<file path="config.mk">
export PLATFORM = asap7
export DESIGN_NAME = dmem_mmio_bridge
export DESIGN_NICKNAME = d
export VERILOG_FILES = /design/src/rtl/dmem_mmio_bridge.sv
export SDC_FILE = /design/constraint.sdc
export NUM_CORES = 1
export LEC_CHECK = 0
export BUFFER_PORTS_ARGS = -buffer_cell BUFx2_ASAP7_75t_R
export CORE_MARGIN = 2.5
export CORE_UTILIZATION = 40
export CORNER = BC
export CTS_BUF_LIST = BUFx8_ASAP7_75t_R BUFx16f_ASAP7_75t_R
export CTS_CLUSTER_SIZE = 30
export DETAILED_ROUTE_END_ITERATION = 6
export PLACE_DENSITY = 0.63
export SYNTH_ARGS = -nofsm -noshare
export SYNTH_HDL_FRONTEND = slang
export SYNTH_SLANG_ARGS = --single-unit
</file>
<file path="constraint.sdc">
# times in ps, capacitances in fF
create_clock -name clock -period 340 [get_ports clock]
set_clock_uncertainty 5 [all_clocks]
set_input_delay 68 -clock clock [delete_from_list [all_inputs] [get_ports clock]]
set_output_delay 68 -clock clock [all_outputs]
set_load 1 [all_outputs]
</file>
<file path="src/rtl/dmem_mmio_bridge.sv">
// ----------------------------------------------------------------------------
// dmem_mmio_bridge
// Sits on the processor data-memory port. Each word access is routed to the
// synchronous data RAM, to a small MMIO register block (LED, timer, UART TX
// FIFO), or to unmapped space. Loads have one cycle of latency.
//
// Ports:
//   clock, reset          master clock, asynchronous active-low reset
//   address_dmem, data,   processor word address, store data, store enable
//   wren
//   q_dmem                load data (valid one cycle after the address)
//   ram_address/data/wren request to the external synchronous RAM
//   ram_q                 RAM read data (one cycle after ram_address)
//   led                   LED register
//   tx_data, tx_valid,    UART TX FIFO head and valid/ready drain handshake
//   tx_ready
//   irq_timer             timer interrupt (match & irq_en)
// ----------------------------------------------------------------------------
module dmem_mmio_bridge #(
    parameter int          RAM_AWIDTH = 12,
    parameter logic [31:0] MMIO_BASE  = 32'h0000_F000,
    parameter int          TX_DEPTH   = 8
) (
    input  logic                  clock,
    input  logic                  reset,
    input  logic [31:0]           address_dmem,
    input  logic [31:0]           data,
    input  logic                  wren,
    output logic [31:0]           q_dmem,
    output logic [RAM_AWIDTH-1:0] ram_address,
    output logic [31:0]           ram_data,
    output logic                  ram_wren,
    input  logic [31:0]           ram_q,
    output logic [15:0]           led,
    output logic [7:0]            tx_data,
    output logic                  tx_valid,
    input  logic                  tx_ready,
    output logic                  irq_timer
);

    localparam int PTR_W = $clog2(TX_DEPTH);
    localparam int CNT_W = PTR_W + 1;
    localparam logic [PTR_W-1:0] PTR_ONE  = PTR_W'(1'b1);
    localparam logic [CNT_W-1:0] CNT_ONE  = CNT_W'(1'b1);
    localparam logic [CNT_W-1:0] CNT_FULL = CNT_W'(TX_DEPTH);

    localparam logic [3:0] OFF_LED   = 4'd0;
    localparam logic [3:0] OFF_CNT   = 4'd1;
    localparam logic [3:0] OFF_CMP   = 4'd2;
    localparam logic [3:0] OFF_CTRL  = 4'd3;
    localparam logic [3:0] OFF_STAT  = 4'd4;
    localparam logic [3:0] OFF_TX    = 4'd5;
    localparam logic [3:0] OFF_USTAT = 4'd6;

    // Registers
    logic [15:0]      r_led;
    logic [31:0]      r_cnt;
    logic [31:0]      r_cmp;
    logic [2:0]       r_ctrl;
    logic             r_match;
    logic [7:0]       r_fifo [TX_DEPTH];
    logic [PTR_W-1:0] r_head;
    logic [PTR_W-1:0] r_tail;
    logic [CNT_W-1:0] r_count;
    logic             r_ovf;
    logic             r_rd_ram;
    logic [31:0]      r_rd_reg;

    // Wires
    logic        w_sel_ram;
    logic        w_sel_mmio;
    logic [3:0]  w_off;
    logic        w_wr_mmio;
    logic        w_match_now;
    logic        w_empty;
    logic        w_full;
    logic        w_pop;
    logic        w_push_req;
    logic        w_push_ok;
    logic [3:0]  w_cnt4;
    logic [31:0] w_rd_mmio;

    assign w_sel_ram   = (address_dmem[31:RAM_AWIDTH] == {(32-RAM_AWIDTH){1'b0}});
    assign w_sel_mmio  = (address_dmem[31:4] == MMIO_BASE[31:4]);
    assign w_off       = address_dmem[3:0];
    assign w_wr_mmio   = wren & w_sel_mmio;

    assign ram_address = address_dmem[RAM_AWIDTH-1:0];
    assign ram_data    = data;
    assign ram_wren    = wren & w_sel_ram;

    assign w_match_now = r_ctrl[0] && (r_cnt == r_cmp);

    assign w_empty     = (r_count == {CNT_W{1'b0}});
    assign w_full      = (r_count == CNT_FULL);
    assign w_pop       = ~w_empty & tx_ready;
    assign w_push_req  = w_wr_mmio && (w_off == OFF_TX);
    // A push into a full FIFO still fits when the head leaves in the same cycle.
    assign w_push_ok   = w_push_req && (!w_full || w_pop);
    assign w_cnt4      = 4'(r_count);

    assign led         = r_led;
    assign tx_valid    = ~w_empty;
    assign tx_data     = w_empty ? 8'h00 : r_fifo[r_head];
    assign irq_timer   = r_match & r_ctrl[1];
    assign q_dmem      = r_rd_ram ? ram_q : r_rd_reg;

    // MMIO read mux, built from pre-write register state
    always_comb begin
        w_rd_mmio = 32'h0000_0000;
        case (w_off)
            OFF_LED:   w_rd_mmio = {16'h0000, r_led};
            OFF_CNT:   w_rd_mmio = r_cnt;
            OFF_CMP:   w_rd_mmio = r_cmp;
            OFF_CTRL:  w_rd_mmio = {29'h0000_0000, r_ctrl};
            OFF_STAT:  w_rd_mmio = {31'h0000_0000, r_match};
            OFF_USTAT: w_rd_mmio = {24'h00_0000, w_cnt4, 1'b0, r_ovf, w_full, w_empty};
            default:   w_rd_mmio = 32'h0000_0000;
        endcase
    end

    // Load pipeline: remember the target and the register value for next cycle
    always_ff @(posedge clock or negedge reset) begin
        if (!reset) begin
            r_rd_ram <= 1'b0;
            r_rd_reg <= 32'h0000_0000;
        end else begin
            r_rd_ram <= w_sel_ram;
            r_rd_reg <= w_sel_mmio ? w_rd_mmio : 32'h0000_0000;
        end
    end

    // LED, compare and control registers
    always_ff @(posedge clock or negedge reset) begin
        if (!reset) begin
            r_led  <= 16'h0000;
            r_cmp  <= 32'h0000_0000;
            r_ctrl <= 3'b000;
        end else begin
            if (w_wr_mmio && (w_off == OFF_LED))  r_led  <= data[15:0];
            if (w_wr_mmio && (w_off == OFF_CMP))  r_cmp  <= data;
            if (w_wr_mmio && (w_off == OFF_CTRL)) r_ctrl <= data[2:0];
        end
    end

    // Timer counter and sticky match flag; a match set beats a W1C clear
    always_ff @(posedge clock or negedge reset) begin
        if (!reset) begin
            r_cnt   <= 32'h0000_0000;
            r_match <= 1'b0;
        end else begin
            if (w_wr_mmio && (w_off == OFF_CNT)) begin
                r_cnt <= data;
            end else if (r_ctrl[0]) begin
                r_cnt <= (w_match_now && r_ctrl[2]) ? 32'h0000_0000 : r_cnt + 32'h0000_0001;
            end
            if (w_match_now) begin
                r_match <= 1'b1;
            end else if (w_wr_mmio && (w_off == OFF_STAT) && data[0]) begin
                r_match <= 1'b0;
            end
        end
    end

    // UART TX FIFO storage, pointers, occupancy and sticky overflow
    always_ff @(posedge clock or negedge reset) begin
        if (!reset) begin
            for (int i = 0; i < TX_DEPTH; i++) begin
                r_fifo[i] <= 8'h00;
            end
            r_head  <= {PTR_W{1'b0}};
            r_tail  <= {PTR_W{1'b0}};
            r_count <= {CNT_W{1'b0}};
            r_ovf   <= 1'b0;
        end else begin
            if (w_push_ok) begin
                r_fifo[r_tail] <= data[7:0];
                r_tail         <= r_tail + PTR_ONE;
            end
            if (w_pop) begin
                r_head <= r_head + PTR_ONE;
            end
            case ({w_push_ok, w_pop})
                2'b10:   r_count <= r_count + CNT_ONE;
                2'b01:   r_count <= r_count - CNT_ONE;
                default: r_count <= r_count;
            endcase
            if (w_push_req && !w_push_ok) begin
                r_ovf <= 1'b1;
            end else if (w_wr_mmio && (w_off == OFF_USTAT)) begin
                r_ovf <= 1'b0;
            end
        end
    end

endmodule

</file>
## Yosys cells after proc, flatten, opt, wreduce, memory -nomap -nowiden

Index checks and enable logic that the tools add are counted.

- Register bits: 192
- Output and inout bits: 103

- Mux-type cells: 18
- Bitwise gates (word level): 7
- Order comparisons: 3
- Reductions and logical operators: 23
- Equality and inequality tests: 11
- Add/sub/neg operators: 5

Operator list:

| kind | count |
|---|---|
| $pmux W32 S6 | 1 |
| $mux W32 | 5 |
| $bwmux W64 | 1 |
| $add A32 B1 Y32 const B | 1 |
| $eq A32 B32 Y1 | 1 |
| $mux W8 | 4 |
| $eq A28 B12 Y1 const B | 1 |
| $bmux W8 S3 | 1 |
| $demux W8 S3 | 1 |
| $logic_not A20 Y1 | 1 |
| $logic_and A1 B1 Y1 | 13 |
| $eq A4 B3 Y1 const B | 3 |
| $eq A4 B2 Y1 const B | 2 |
| $ge A4 B4 Y1 const B | 2 |
| $logic_not A4 Y1 | 2 |
| $not A3 Y4 | 2 |
| $pmux W4 S2 | 1 |
| $reduce_bool A2 Y1 | 4 |
| $add A3 B1 Y3 const B | 2 |
| $add A4 B1 Y4 const B | 1 |
| $and A1 B1 Y1 | 4 |
| $eq A4 B1 Y1 const B | 1 |
| $eq A4 B4 Y1 const B | 1 |
| $lt A4 B1 Y1 const B | 1 |
| other kinds (7) | 11 |

## Depth between registers and ports, before layout

Gate-level depths: netlist of the first run.

- Depth in word-level cells: 8
- Gate-level depth with buffers: 10

## Worst setup path before layout of the first run

Ideal clock, no wire load.

- Path type: in2reg
- From: in address_dmem[11]
- To: reg r_fifo[4] in the netlist's numbering
- Cell stages on the path: 9
- Setup time: 14.7 ps
- Slack: 36.4 ps
- Data arrival time: 283.9 ps
- Buffers on the path: 2
- Data required time: 320.3 ps
- Cells stage by stage: OR4x1 -> OR5x1 -> OR4x2 -> OR3x2 -> OR3x1 -> BUFx6f -> BUFx12f -> NAND2x2 -> OA21x2

- Word-level cells in the longest chain between the ends: 4

Ends and longest elaborated chain:

| element | line | text |
|---|---|---|
| start: declaration | 26 | `input logic [31:0] address_dmem,` |
| $eq A28 B12 Y1 | 84 | `assign w_sel_mmio = (address_dmem[31:4] == MMIO_BASE[31:4]);` |
| $and A1 B1 Y1 | 86 | `assign w_wr_mmio = wren & w_sel_mmio;` |
| $logic_and A1 B1 Y1 | 97 | `assign w_push_req = w_wr_mmio && (w_off == OFF_TX);` |
| $logic_and A1 B1 Y1 | 99 | `assign w_push_ok = w_push_req && (!w_full \|\| w_pop);` |
| end signal: indexed assignment | 177 | `r_fifo[r_tail] <= data[7:0];` |
| end: declaration | 61 | `logic [7:0] r_fifo [TX_DEPTH];` |

No other way between the ends.
A chain may end at the register's enable or synchronous reset.

## Worst setup path after layout of the first run

- From: reg r_head[0]
- To: out tx_data[6]

- Word-level cells in the longest chain between the ends: 5

Ends and longest elaborated chain:

| element | line | text |
|---|---|---|
| start: declaration | 62 | `logic [PTR_W-1:0] r_head;` |
| start signal: assignment | 171 | `r_head <= {PTR_W{1'b0}};` |
| start signal: assignment | 181 | `r_head <= r_head + PTR_ONE;` |
| $not A3 Y4 (not written as such) | 104 | `assign tx_data = w_empty ? 8'h00 : r_fifo[r_head];` |
| $bmux W8 S3 | 104 |  |
| $mux W8 (not written as such) (2 in a row) | 104 |  |
| $mux W8 | 104 |  |
| end: declaration | 35 | `output logic [7:0] tx_data,` |

No other way between the ends. The select of a mux whose other input is x is not followed.

==> results.cfg, run 1 <==
[logic_synthesis]
synth.ff_latch_count = 192
synth_fa_ha_area_share_pct = 0.124
ys_seq_area_share_pct = 44.1
synth_area_um2 = 165
synthFlopType = DFFASRHQNx1
synth_comb_area_leader = compound AO/OA/AOI/OAI gates
synth_simple_gate_area_share_pct = 20.6
synth_warnings = 1
synthXorXnorAreaFrac_pct = 3.35
syn_avg_cell_area_um2 = 0.142
synth.distinct_cells = 45
synth_compound_area_share_pct = 22.4
async_reset_ff_share_pct = 100
netlist_instances = 1161

[cts]
cts_setup_buffers = 0
clock_latency_ps = 63
path_clk_slew_ps = 11
root_buffer = BUFx8
hold_buffers = 0
clock_path_buffers = 2
cts_tree = built
cts_max_level = 4
clock-sinks = 192
cts_resized = 0
numCtsBuffers = 17

[power]
p_sw_mw = 0.641
p_int_mw = 1.42
vdd_ir_drop_max_uv = 5530
seq_power_share_pct = 33.8
clkPwrFrac_pct = 41.0
power.density_mw_per_mm2 = 10700
swShare_pct = 31.1
power_leakage_nw = 114
comb_power_share_pct = 25.3

[routing]
wl_um = 4360
routed-via-count = 12100
viasPerCell = 7.35
drt-m2-wl_um = 1810
wl_m4_um = 552
first_pass_iters = 4
wl_m3_um = 1830
drt_iter0_markers = 255
wire_per_inst_um = 2.65
drc_errors = 0
postRouteAntennaNets = 0

[status]
status = finished clean

[critical_path]
cp.required_ps = 267
crit_fanout = 24
r2r_slack_ps = 50
cp.arrival_ps = 246
setup.worst_path.end_class = output pin
start_kind = register
path_class = register to output pin

[min_path]
hold_path_class = input pin to asynchronous set/reset pin

[flow_run]
maxCapViolCount = 0

[cells_and_area]
insertedDiodeCount = 0
largest_register_ffs = 64
top_register = r_fifo
drive_above_1_share_pct = 38.5
syn_to_final_growth_pct = 16.6
fin_area_um2 = 193
fin_util_pct = 47.6
fin_nets = 1588

[timing]
slew_violations = 0
setup_tns_ps = 0
setup_viol = 0
whs_ps = 10.6
timing_hold_violations_final = 0
worst_pin_slew_ps = 206
rsz0062_at_grt = false
post-route-period-util_pct = 93.9
fin_crit_ps = 319
fmax_mhz = 3130
relSlewSlack_pct = 35.5

[grt]
first_global_vias = 10600
grt_start_max_net_pins = 67
grt_overflow = 0
grt_util_all_layers_pct = 8.00
grt_pass1_wl_um = 6450

[floorplanning]
chipHeight_um = 25.3
die-area_um2 = 641
io_pins = 203
die_x_um = 25.3
placementRows = 74
start_util_pct = 40.8
core-area_um2 = 405

[placement]
dpl_cell_area_um2 = 186
io_buffers = 202
place.gp.congestion = 0.569
dp_hpwl_um = 3320
kinds of logic (layout without fill, tap and decap cells):
family          count (synthesis)  after routing
other cells                     1            192
compound gates                322            322
simple gates                  375            375
xor+xnor                       34             34
fa+ha+maj                       1              1
flops                         192            192
buf+inv                       236            382
synth_stat cells, types with 2 or more instances:
cell	n	area share, %
NOR3x1	2	0.19
NAND2x1	194	10
AND3x1	18	0.95
XOR2x2	4	0.39
NOR2x1	29	1.5
XNOR2x2	25	2.4
OA222x2	4	0.42
OAI22x1	4	0.35
BUFx2	107	4.7
BUFx3	7	0.37
OR4x1	22	1.4
OR5x1	10	0.71
AND4x1	11	0.68
AOI21x1	6	0.42
OA21x2	155	9.6
INVx1	107	2.8
AO22x2	2	0.18
AO221x1	2	0.18
OR2x2	12	0.64
XNOR2x1	5	0.53
AO22x1	22	1.7
BUFx6f	11	0.97
AO21x1	25	1.3
BUFx12f	3	0.48
DFFASRHQNx1	192	44
AO32x1	2	0.14
OA33x2	2	0.18
AOI22x1	14	1.2
AND2x2	22	1.2
OAI21x1	9	0.64
AND5x1	2	0.14
OA211x2	40	2.8
OR3x1	47	2.5
OA22x2	33	2.9
critical path, stage by stage, from the launching register on:
cell	delay [ps]
DFFASRHQNx1	42
BUFx6f	17
BUFx3	31
NAND2x1	9
OA211x2	29
OR3x1	21
AND3x1	12
BUFx2	14
metrics by stage:
stage / instances / power [mW] / setup WS (ps)
floorplan: 1352 / 1.08 / 36.4
global placement: 1612 / 1.22 / 23.0
detailed placement: 1612 / 1.22 / 20.7
CTS: 1642 / 2.06 / 5.45
global route: 1646 / 2.12 / 13.1
finish: 1646 / 2.06 / 20.7
routing by layer:
metal / vias up / GRT usage, % / part of all wire [%]
M1: 4346 / - / -
M2: 6783 / 20.3 / 41
M3: 832 / 13.7 / 42
M4: 136 / 3.15 / 13
M5: 0 / 2.42 / 4.0
M6: 0 / 0 / 0
M7: - / 0 / 0
worst paths after layout:
| check | start | to | depth (start not counted) |
|---|---|---|---|
| worst max-delay path | r_head[0]$_DFFE_PN0P_ | tx_data[6] | 7 |
| worst min-delay path | reset | r_rd_reg[22]$_DFF_PN0_ | 1 |
| worst max register to register | r_cnt[9]$_DFFE_PN0P_ | r_cnt[26]$_DFFE_PN0P_ | 7 |
| worst min register to register | r_cnt[31]$_DFFE_PN0P_ | r_rd_reg[31]$_DFF_PN0_ | 2 |
| max in group asynchronous | reset | r_fifo[63]$_DFFE_PN0P_ | 2 |
| min in group clock | data[28] | r_cmp[28]$_DFFE_PN0P_ | 2 |
layout by cell type, fill, tap and decap left out, types with 11 or more instances in the layout:
master       netlist  layout
AND3x1            18      18
OR2x2             12      12
AOI22x1           14      14
DFFASRHQNx1      192     192
TIEHIx1            1     192
INVx1            107     109
AND4x1            11      11
OR4x1             22      22
OA22x2            33      33
XNOR2x2           25      25
OA21x2           155     155
AO21x1            25      25
NOR2x1            29      29
OA211x2           40      40
BUFx3              7      31
BUFx16f            0      16
NAND2x1          194     194
BUFx2            107     201
OR3x1             47      47
AO22x1            22      22
BUFx6f            11      12
AND2x2            22      22
power groups by stage:
| stage | Combinational (mW) | Sequential (mW) | Clock, mW |
|---|---|---|---|
| final | 0.521 | 0.697 | 0.844 |
| after detailed placement | 0.502 | 0.717 | 0 |
| after global placement | 0.499 | 0.717 | 0 |
| after floorplan | 0.379 | 0.703 | 0 |
| after global routing | 0.546 | 0.697 | 0.879 |
| after CTS | 0.503 | 0.703 | 0.854 |
cell type report:
| type | instances | area, um^2 |
|---|---|---|
| timing repair buffer | 245 | 19.2 |
| inverter | 107 | 4.68 |
| multi-input combinational | 732 | 76.7 |
| clock inverter | 11 | 0.831 |
| clock buffer | 19 | 5.66 |
| tie | 192 | 8.40 |
| fill | 2090 | 212 |
| tap | 148 | 4.32 |
| sequential | 192 | 72.8 |
(Power assumes the default switching activity.)
==> inputs of run 2 (changes only) <==
--- a/config.mk
+++ b/config.mk
@@ -12,7 +12,7 @@
 export CTS_BUF_LIST = BUFx8_ASAP7_75t_R BUFx16f_ASAP7_75t_R
 export CTS_CLUSTER_SIZE = 30
 export DETAILED_ROUTE_END_ITERATION = 6
-export PLACE_DENSITY = 0.63
+export PLACE_DENSITY_LB_ADDON = 0.1
 export SYNTH_ARGS = -nofsm -noshare
 export SYNTH_HDL_FRONTEND = slang
 export SYNTH_SLANG_ARGS = --single-unit
==> run 2 against run 1 <==
Total power increased by 1.1%. Design area increased by 0.26%. Global-route usage increased by 0.32 points. Critical path depth decreased by 1.
==> results.cfg, run 2 (same netlist as run 1, synthesis figures left out) <==
[cells_and_area]
fin_nets = 1589
syn_to_final_growth_pct = 16.9
top_register = r_fifo
fin_area_um2 = 193
insertedDiodeCount = 0
fillers = 2186
final_cell_mix = 201 x BUFx2, 194 x NAND2x1, 192 x DFFASRHQNx1, 192 x TIEHIx1, 155 x OA21x2
drive_above_1_share_pct = 38.8
largest_register_ffs = 64
layout_commonest_cell = BUFx2

[power]
vdd_ir_drop_max_uv = 5240
design_power_total_mw = 2.08
power_leakage_nw = 115
power.density_mw_per_mm2 = 10800

[critical_path]
timing.critical_path.buf_inv = 2
ff2ff_path_depth = 7
setup.worst_path.end_class = output pin
cp.required_ps = 267
cp_slowest_stage_delay_ps = 64
start_kind = register
cp.arrival_ps = 255
r2r_slack_ps = 49
crit_slowest_cell = DFFASRHQNx1
path_class = register to output pin
path_cells = BUFx3 > NAND2x1 > OA211x2 > OR3x1 > AND3x1 > BUFx2
crit_fanout = 22
path_delay_family = flip-flops
r2r_end = r_cnt[26]$_DFFE_PN0P_
r2r_start = r_cnt[9]$_DFFE_PN0P_

[routing]
first_pass_iters = 4
routed-via-count = 12100
postRouteAntennaNets = 0
drt_iter0_markers = 256
viasPerCell = 7.34
wire_per_inst_um = 2.74
drc_errors = 0
wl_um = 4520

[grt]
grt_start_max_net_pins = 73
grt_util_all_layers_pct = 8.33
grt_pass1_wl_um = 6620
first_global_vias = 10600
grt_overflow = 0

[timing]
slew_violations = 0
fmax_mhz = 3050
setup_viol = 0
timing_hold_violations_final = 0
setup_tns_ps = 0
worst_pin_slew_ps = 200
relSlewSlack_pct = 37.5
rsz0062_at_grt = false
fin_crit_ps = 328
whs_ps = 15.4
post-route-period-util_pct = 96.5

[cts]
clock-sinks = 192
root_buffer = BUFx8
clock_latency_ps = 63
path_clk_slew_ps = 15
cts_tree = built
hold_buffers = 0
numCtsBuffers = 17
cts_resized = 0
clock_path_buffers = 2
cts_max_level = 4
cts_setup_buffers = 0

[floorplanning]
core-area_um2 = 405
placementRows = 74
die-area_um2 = 641
start_util_pct = 40.8
io_pins = 203
chipHeight_um = 25.3
die_x_um = 25.3

[min_path]
min_path_cells = 2
hold_end = r_cmp[28]$_DFFE_PN0P_
hold_path_class = input pin to register
hp-start = data[28]

[status]
status = finished clean

[placement]
dpl_cell_area_um2 = 186
io_buffers = 202
dp_hpwl_um = 3420
place.gp.congestion = 0.565

[flow_run]
maxCapViolCount = 0
==> run 2: layout make-up <==
class                      count  area (um^2)  area share [%]
tie                          192         8.40            4.35
tap                          148         4.32            2.24
clock inverter                12         1.20           0.619
timing repair buffer         246         19.2            9.94
sequential                   192         72.8            37.7
clock buffer                  20         5.83            3.02
inverter                     107         4.68            2.42
multi-input combinational    732         76.7            39.7
==> run 2: worst max-delay path by stage <==
stage,from,endpoint,slack [ps],cells after the start
5_1_grt,r_head[0]$_DFFE_PN0P_,tx_data[0],0.9,6
3_5_place_dp,address_dmem[11],r_fifo[7]$_DFFE_PN0P_,13,9
3_3_place_gp,address_dmem[11],r_fifo[7]$_DFFE_PN0P_,14,9
4_1_cts,r_head[0]$_DFFE_PN0P_,tx_data[2],8,6
2_1_floorplan,address_dmem[11],r_fifo[4]$_DFFE_PN0P_,36,9
6_report,r_head[0]$_DFFE_PN0P_,tx_data[4],12,6
==> run 2: layer usage <==
layer  up-vias  share of wire (%)  track usage (%)  wire, um
M6           0                  0                0         0
M2        6919                 43             21.2      1960
M7           -                  0                0         0
M1        4349                  -                -         -
M4          95                 12             3.72       548
M3         747                 41             14.1      1860
M5           0                3.3             2.24       148
==> run 2: per-stage QoR <==
stage / cells / util, % / setup WS [ps]
detailed placement: 1617 / 46.0 / 12.9
global placement: 1617 / 46.0 / 14.5
finish: 1649 / 47.7 / 11.7
global route: 1649 / 47.7 / 0.871
floorplan: 1352 / - / 36.4
CTS: 1649 / 47.7 / 7.62
==> run 2: report_power, final <==
group,switching [mW],internal [mW],leakage [nW],total (mW)
logic,0.265,0.249,85.1,0.514
clock network,0.367,0.508,6.54,0.875
registers,0.0250,0.670,23.0,0.695
==> inputs of run 3 (changes only) <==
--- a/config.mk
+++ b/config.mk
@@ -6,6 +6,8 @@
 export NUM_CORES = 1
 export LEC_CHECK = 0
 export BUFFER_PORTS_ARGS = -buffer_cell BUFx2_ASAP7_75t_R
+export CELL_PAD_IN_SITES_DETAIL_PLACEMENT = 1
+export CELL_PAD_IN_SITES_GLOBAL_PLACEMENT = 1
 export CORE_MARGIN = 2.5
 export CORE_UTILIZATION = 40
 export CORNER = BC
==> run 3 against run 2 <==
The flow now finishes with violations (setup timing). Critical path depth unchanged. Register-to-register slack about the same. Design area down 0.42%. Via count rose by 1.9%. Sequential cell count unchanged. Clock power shrank 2%. Total power decreased by 1.2%. Combinational power fell by 2%. Global-route usage rose by 0.32 points. Wire length is 5.1% higher. Largest power group unchanged. Highest routed layer unchanged.
==> results.cfg, run 3 (same netlist as run 1, synthesis figures left out) <==
[cells_and_area]
fin_nets = 1584
syn_to_final_growth_pct = 16.4
layout_commonest_cell = BUFx2
top_register = r_fifo
fin_area_um2 = 192
fin_util_pct = 47.5
largest_register_ffs = 64
drive_above_1_share_pct = 38.5
final_cell_mix = 201 x BUFx2, 193 x NAND2x1, 192 x DFFASRHQNx1, 192 x TIEHIx1, 155 x OA21x2
instances_no_fill = 1643
insertedDiodeCount = 0

[critical_path]
crit_slowest_cell = DFFASRHQNx1
crit_fanout = 66
start_kind = register
cp.required_ps = 267
r2r_slack_ps = 49
setup.worst_path.end_class = output pin
ff2ff_path_depth = 7
path_class = register to output pin
path_cells = BUFx6f > NAND2x1 > OA211x2 > OR3x1 > AND3x1 > BUFx2
r2r_start = r_cnt[9]$_DFFE_PN0P_
cp.arrival_ps = 268
r2r_end = r_cnt[26]$_DFFE_PN0P_
cp_slowest_stage_delay_ps = 42

[floorplanning]
start_util_pct = 40.8
io_pins = 203
die_x_um = 25.3
core-area_um2 = 405
die-area_um2 = 641
placementRows = 74
chipHeight_um = 25.3

[routing]
viasPerCell = 7.51
wire_per_inst_um = 2.89
first_pass_iters = 3
postRouteAntennaNets = 0
routed-via-count = 12300
wl_um = 4750
drt_iter0_markers = 260
drc_errors = 0

[placement]
dp.cells = 1612
io_buffers = 202
place.gp.congestion = 0.569
dp_hpwl_um = 3580
dpl_cell_area_um2 = 186

[timing]
fmax_mhz = 2930
setup_viol = 1
post-route-period-util_pct = 100
relSlewSlack_pct = 52.7
worst_pin_slew_ps = 151
timing_hold_violations_final = 0
rsz0062_at_grt = false
whs_ps = 9.14
slew_violations = 0
fin_crit_ps = 341
layout_setup_ws_ps = -0.744

[flow_run]
maxCapViolCount = 0

[grt]
grt_pass1_wl_um = 6900
grt_util_all_layers_pct = 8.65
first_global_vias = 11000
grt_start_max_net_pins = 67
grt_overflow = 0

[status]
status = finished, violations left
failed_checks = setup timing

[power]
clkPwrFrac_pct = 41.6
power_leakage_nw = 114
p_int_mw = 1.41
power.density_mw_per_mm2 = 10700
p_sw_mw = 0.646
vdd_ir_drop_max_uv = 7190
seq_power_share_pct = 33.8
comb_power_share_pct = 24.6
design_power_total_mw = 2.06
swShare_pct = 31.4

[cts]
clock-sinks = 192
path_clk_slew_ps = 12
cts_max_level = 4
numCtsBuffers = 17
clock_path_buffers = 2
root_buffer = BUFx8
cts_tree = built
clock_latency_ps = 64
hold_buffers = 0

[min_path]
hold_path_class = input pin to asynchronous set/reset pin
## run 3: critical path, delay by kind of cell, from the launching register on
family                 cells  cell delay (ps)
buffers and inverters      2               36
AO/OA/AOI/OAI              1               23
AND/OR/NAND/NOR            3               61
flip-flops                 1               42
## run 3: stage by stage
stage / setup WS, ps / TNS [ps]
2_1_floorplan: 36.4 / 0
4_1_cts: 15.9 / 0
6_report: -0.744 / -0.744
3_5_place_dp: 16.3 / 0
3_3_place_gp: 17.2 / 0
5_1_grt: 2.77 / 0
## run 3: how the worst max path moves through the flow
stage	to	cells past startpoint	slack, ps	start
2_1_floorplan	r_fifo[4]$_DFFE_PN0P_	9	36	address_dmem[11]
5_1_grt	tx_data[6]	5	3	r_head[0]$_DFFE_PN0P_
3_5_place_dp	r_fifo[35]$_DFFE_PN0P_	9	16	address_dmem[29]
6_report	tx_data[7]	6	-0.7	r_head[0]$_DFFE_PN0P_
3_3_place_gp	r_fifo[3]$_DFFE_PN0P_	9	17	address_dmem[11]
4_1_cts	tx_data[7]	6	16	r_head[0]$_DFFE_PN0P_
## run 3: power by group through the flow
stage	Sequential, mW	Combinational (mW)	Clock (mW)
floorplan	0.703	0.379	0
global placement	0.710	0.510	0
detailed placement	0.710	0.511	0
CTS	0.696	0.513	0.868
global route	0.697	0.534	0.891
finish	0.696	0.506	0.856
## run 3: what timing repair did
action                                  CTS  global route
setup buffers                             0             0
gates resized for setup                   0             1
endpoints found under the setup margin    0             8
## run 3: metal layers
layer  part of all wire, %  wire [um]  vias up  global-route usage (%)
M5                     3.5        164        0                    2.39
M1                       -          -     4339                       -
M7                       0          0        -                       0
M4                      12        575      102                    3.64
M3                      41       1960      721                    14.7
M6                       0          0        0                       0
M2                      43       2040     7182                    22.0
## run 3: area by class of cell
class	count	area (um^2)
Clock buffer	20	5.83
Clock inverter	11	0.773
Fill cell	2719	212
Inverter	107	4.68
Multi-Input combinational cell	732	76.7
Sequential cell	192	72.8
Tap cell	148	4.32
Tie cell	192	8.40
Timing Repair Buffer	241	18.7
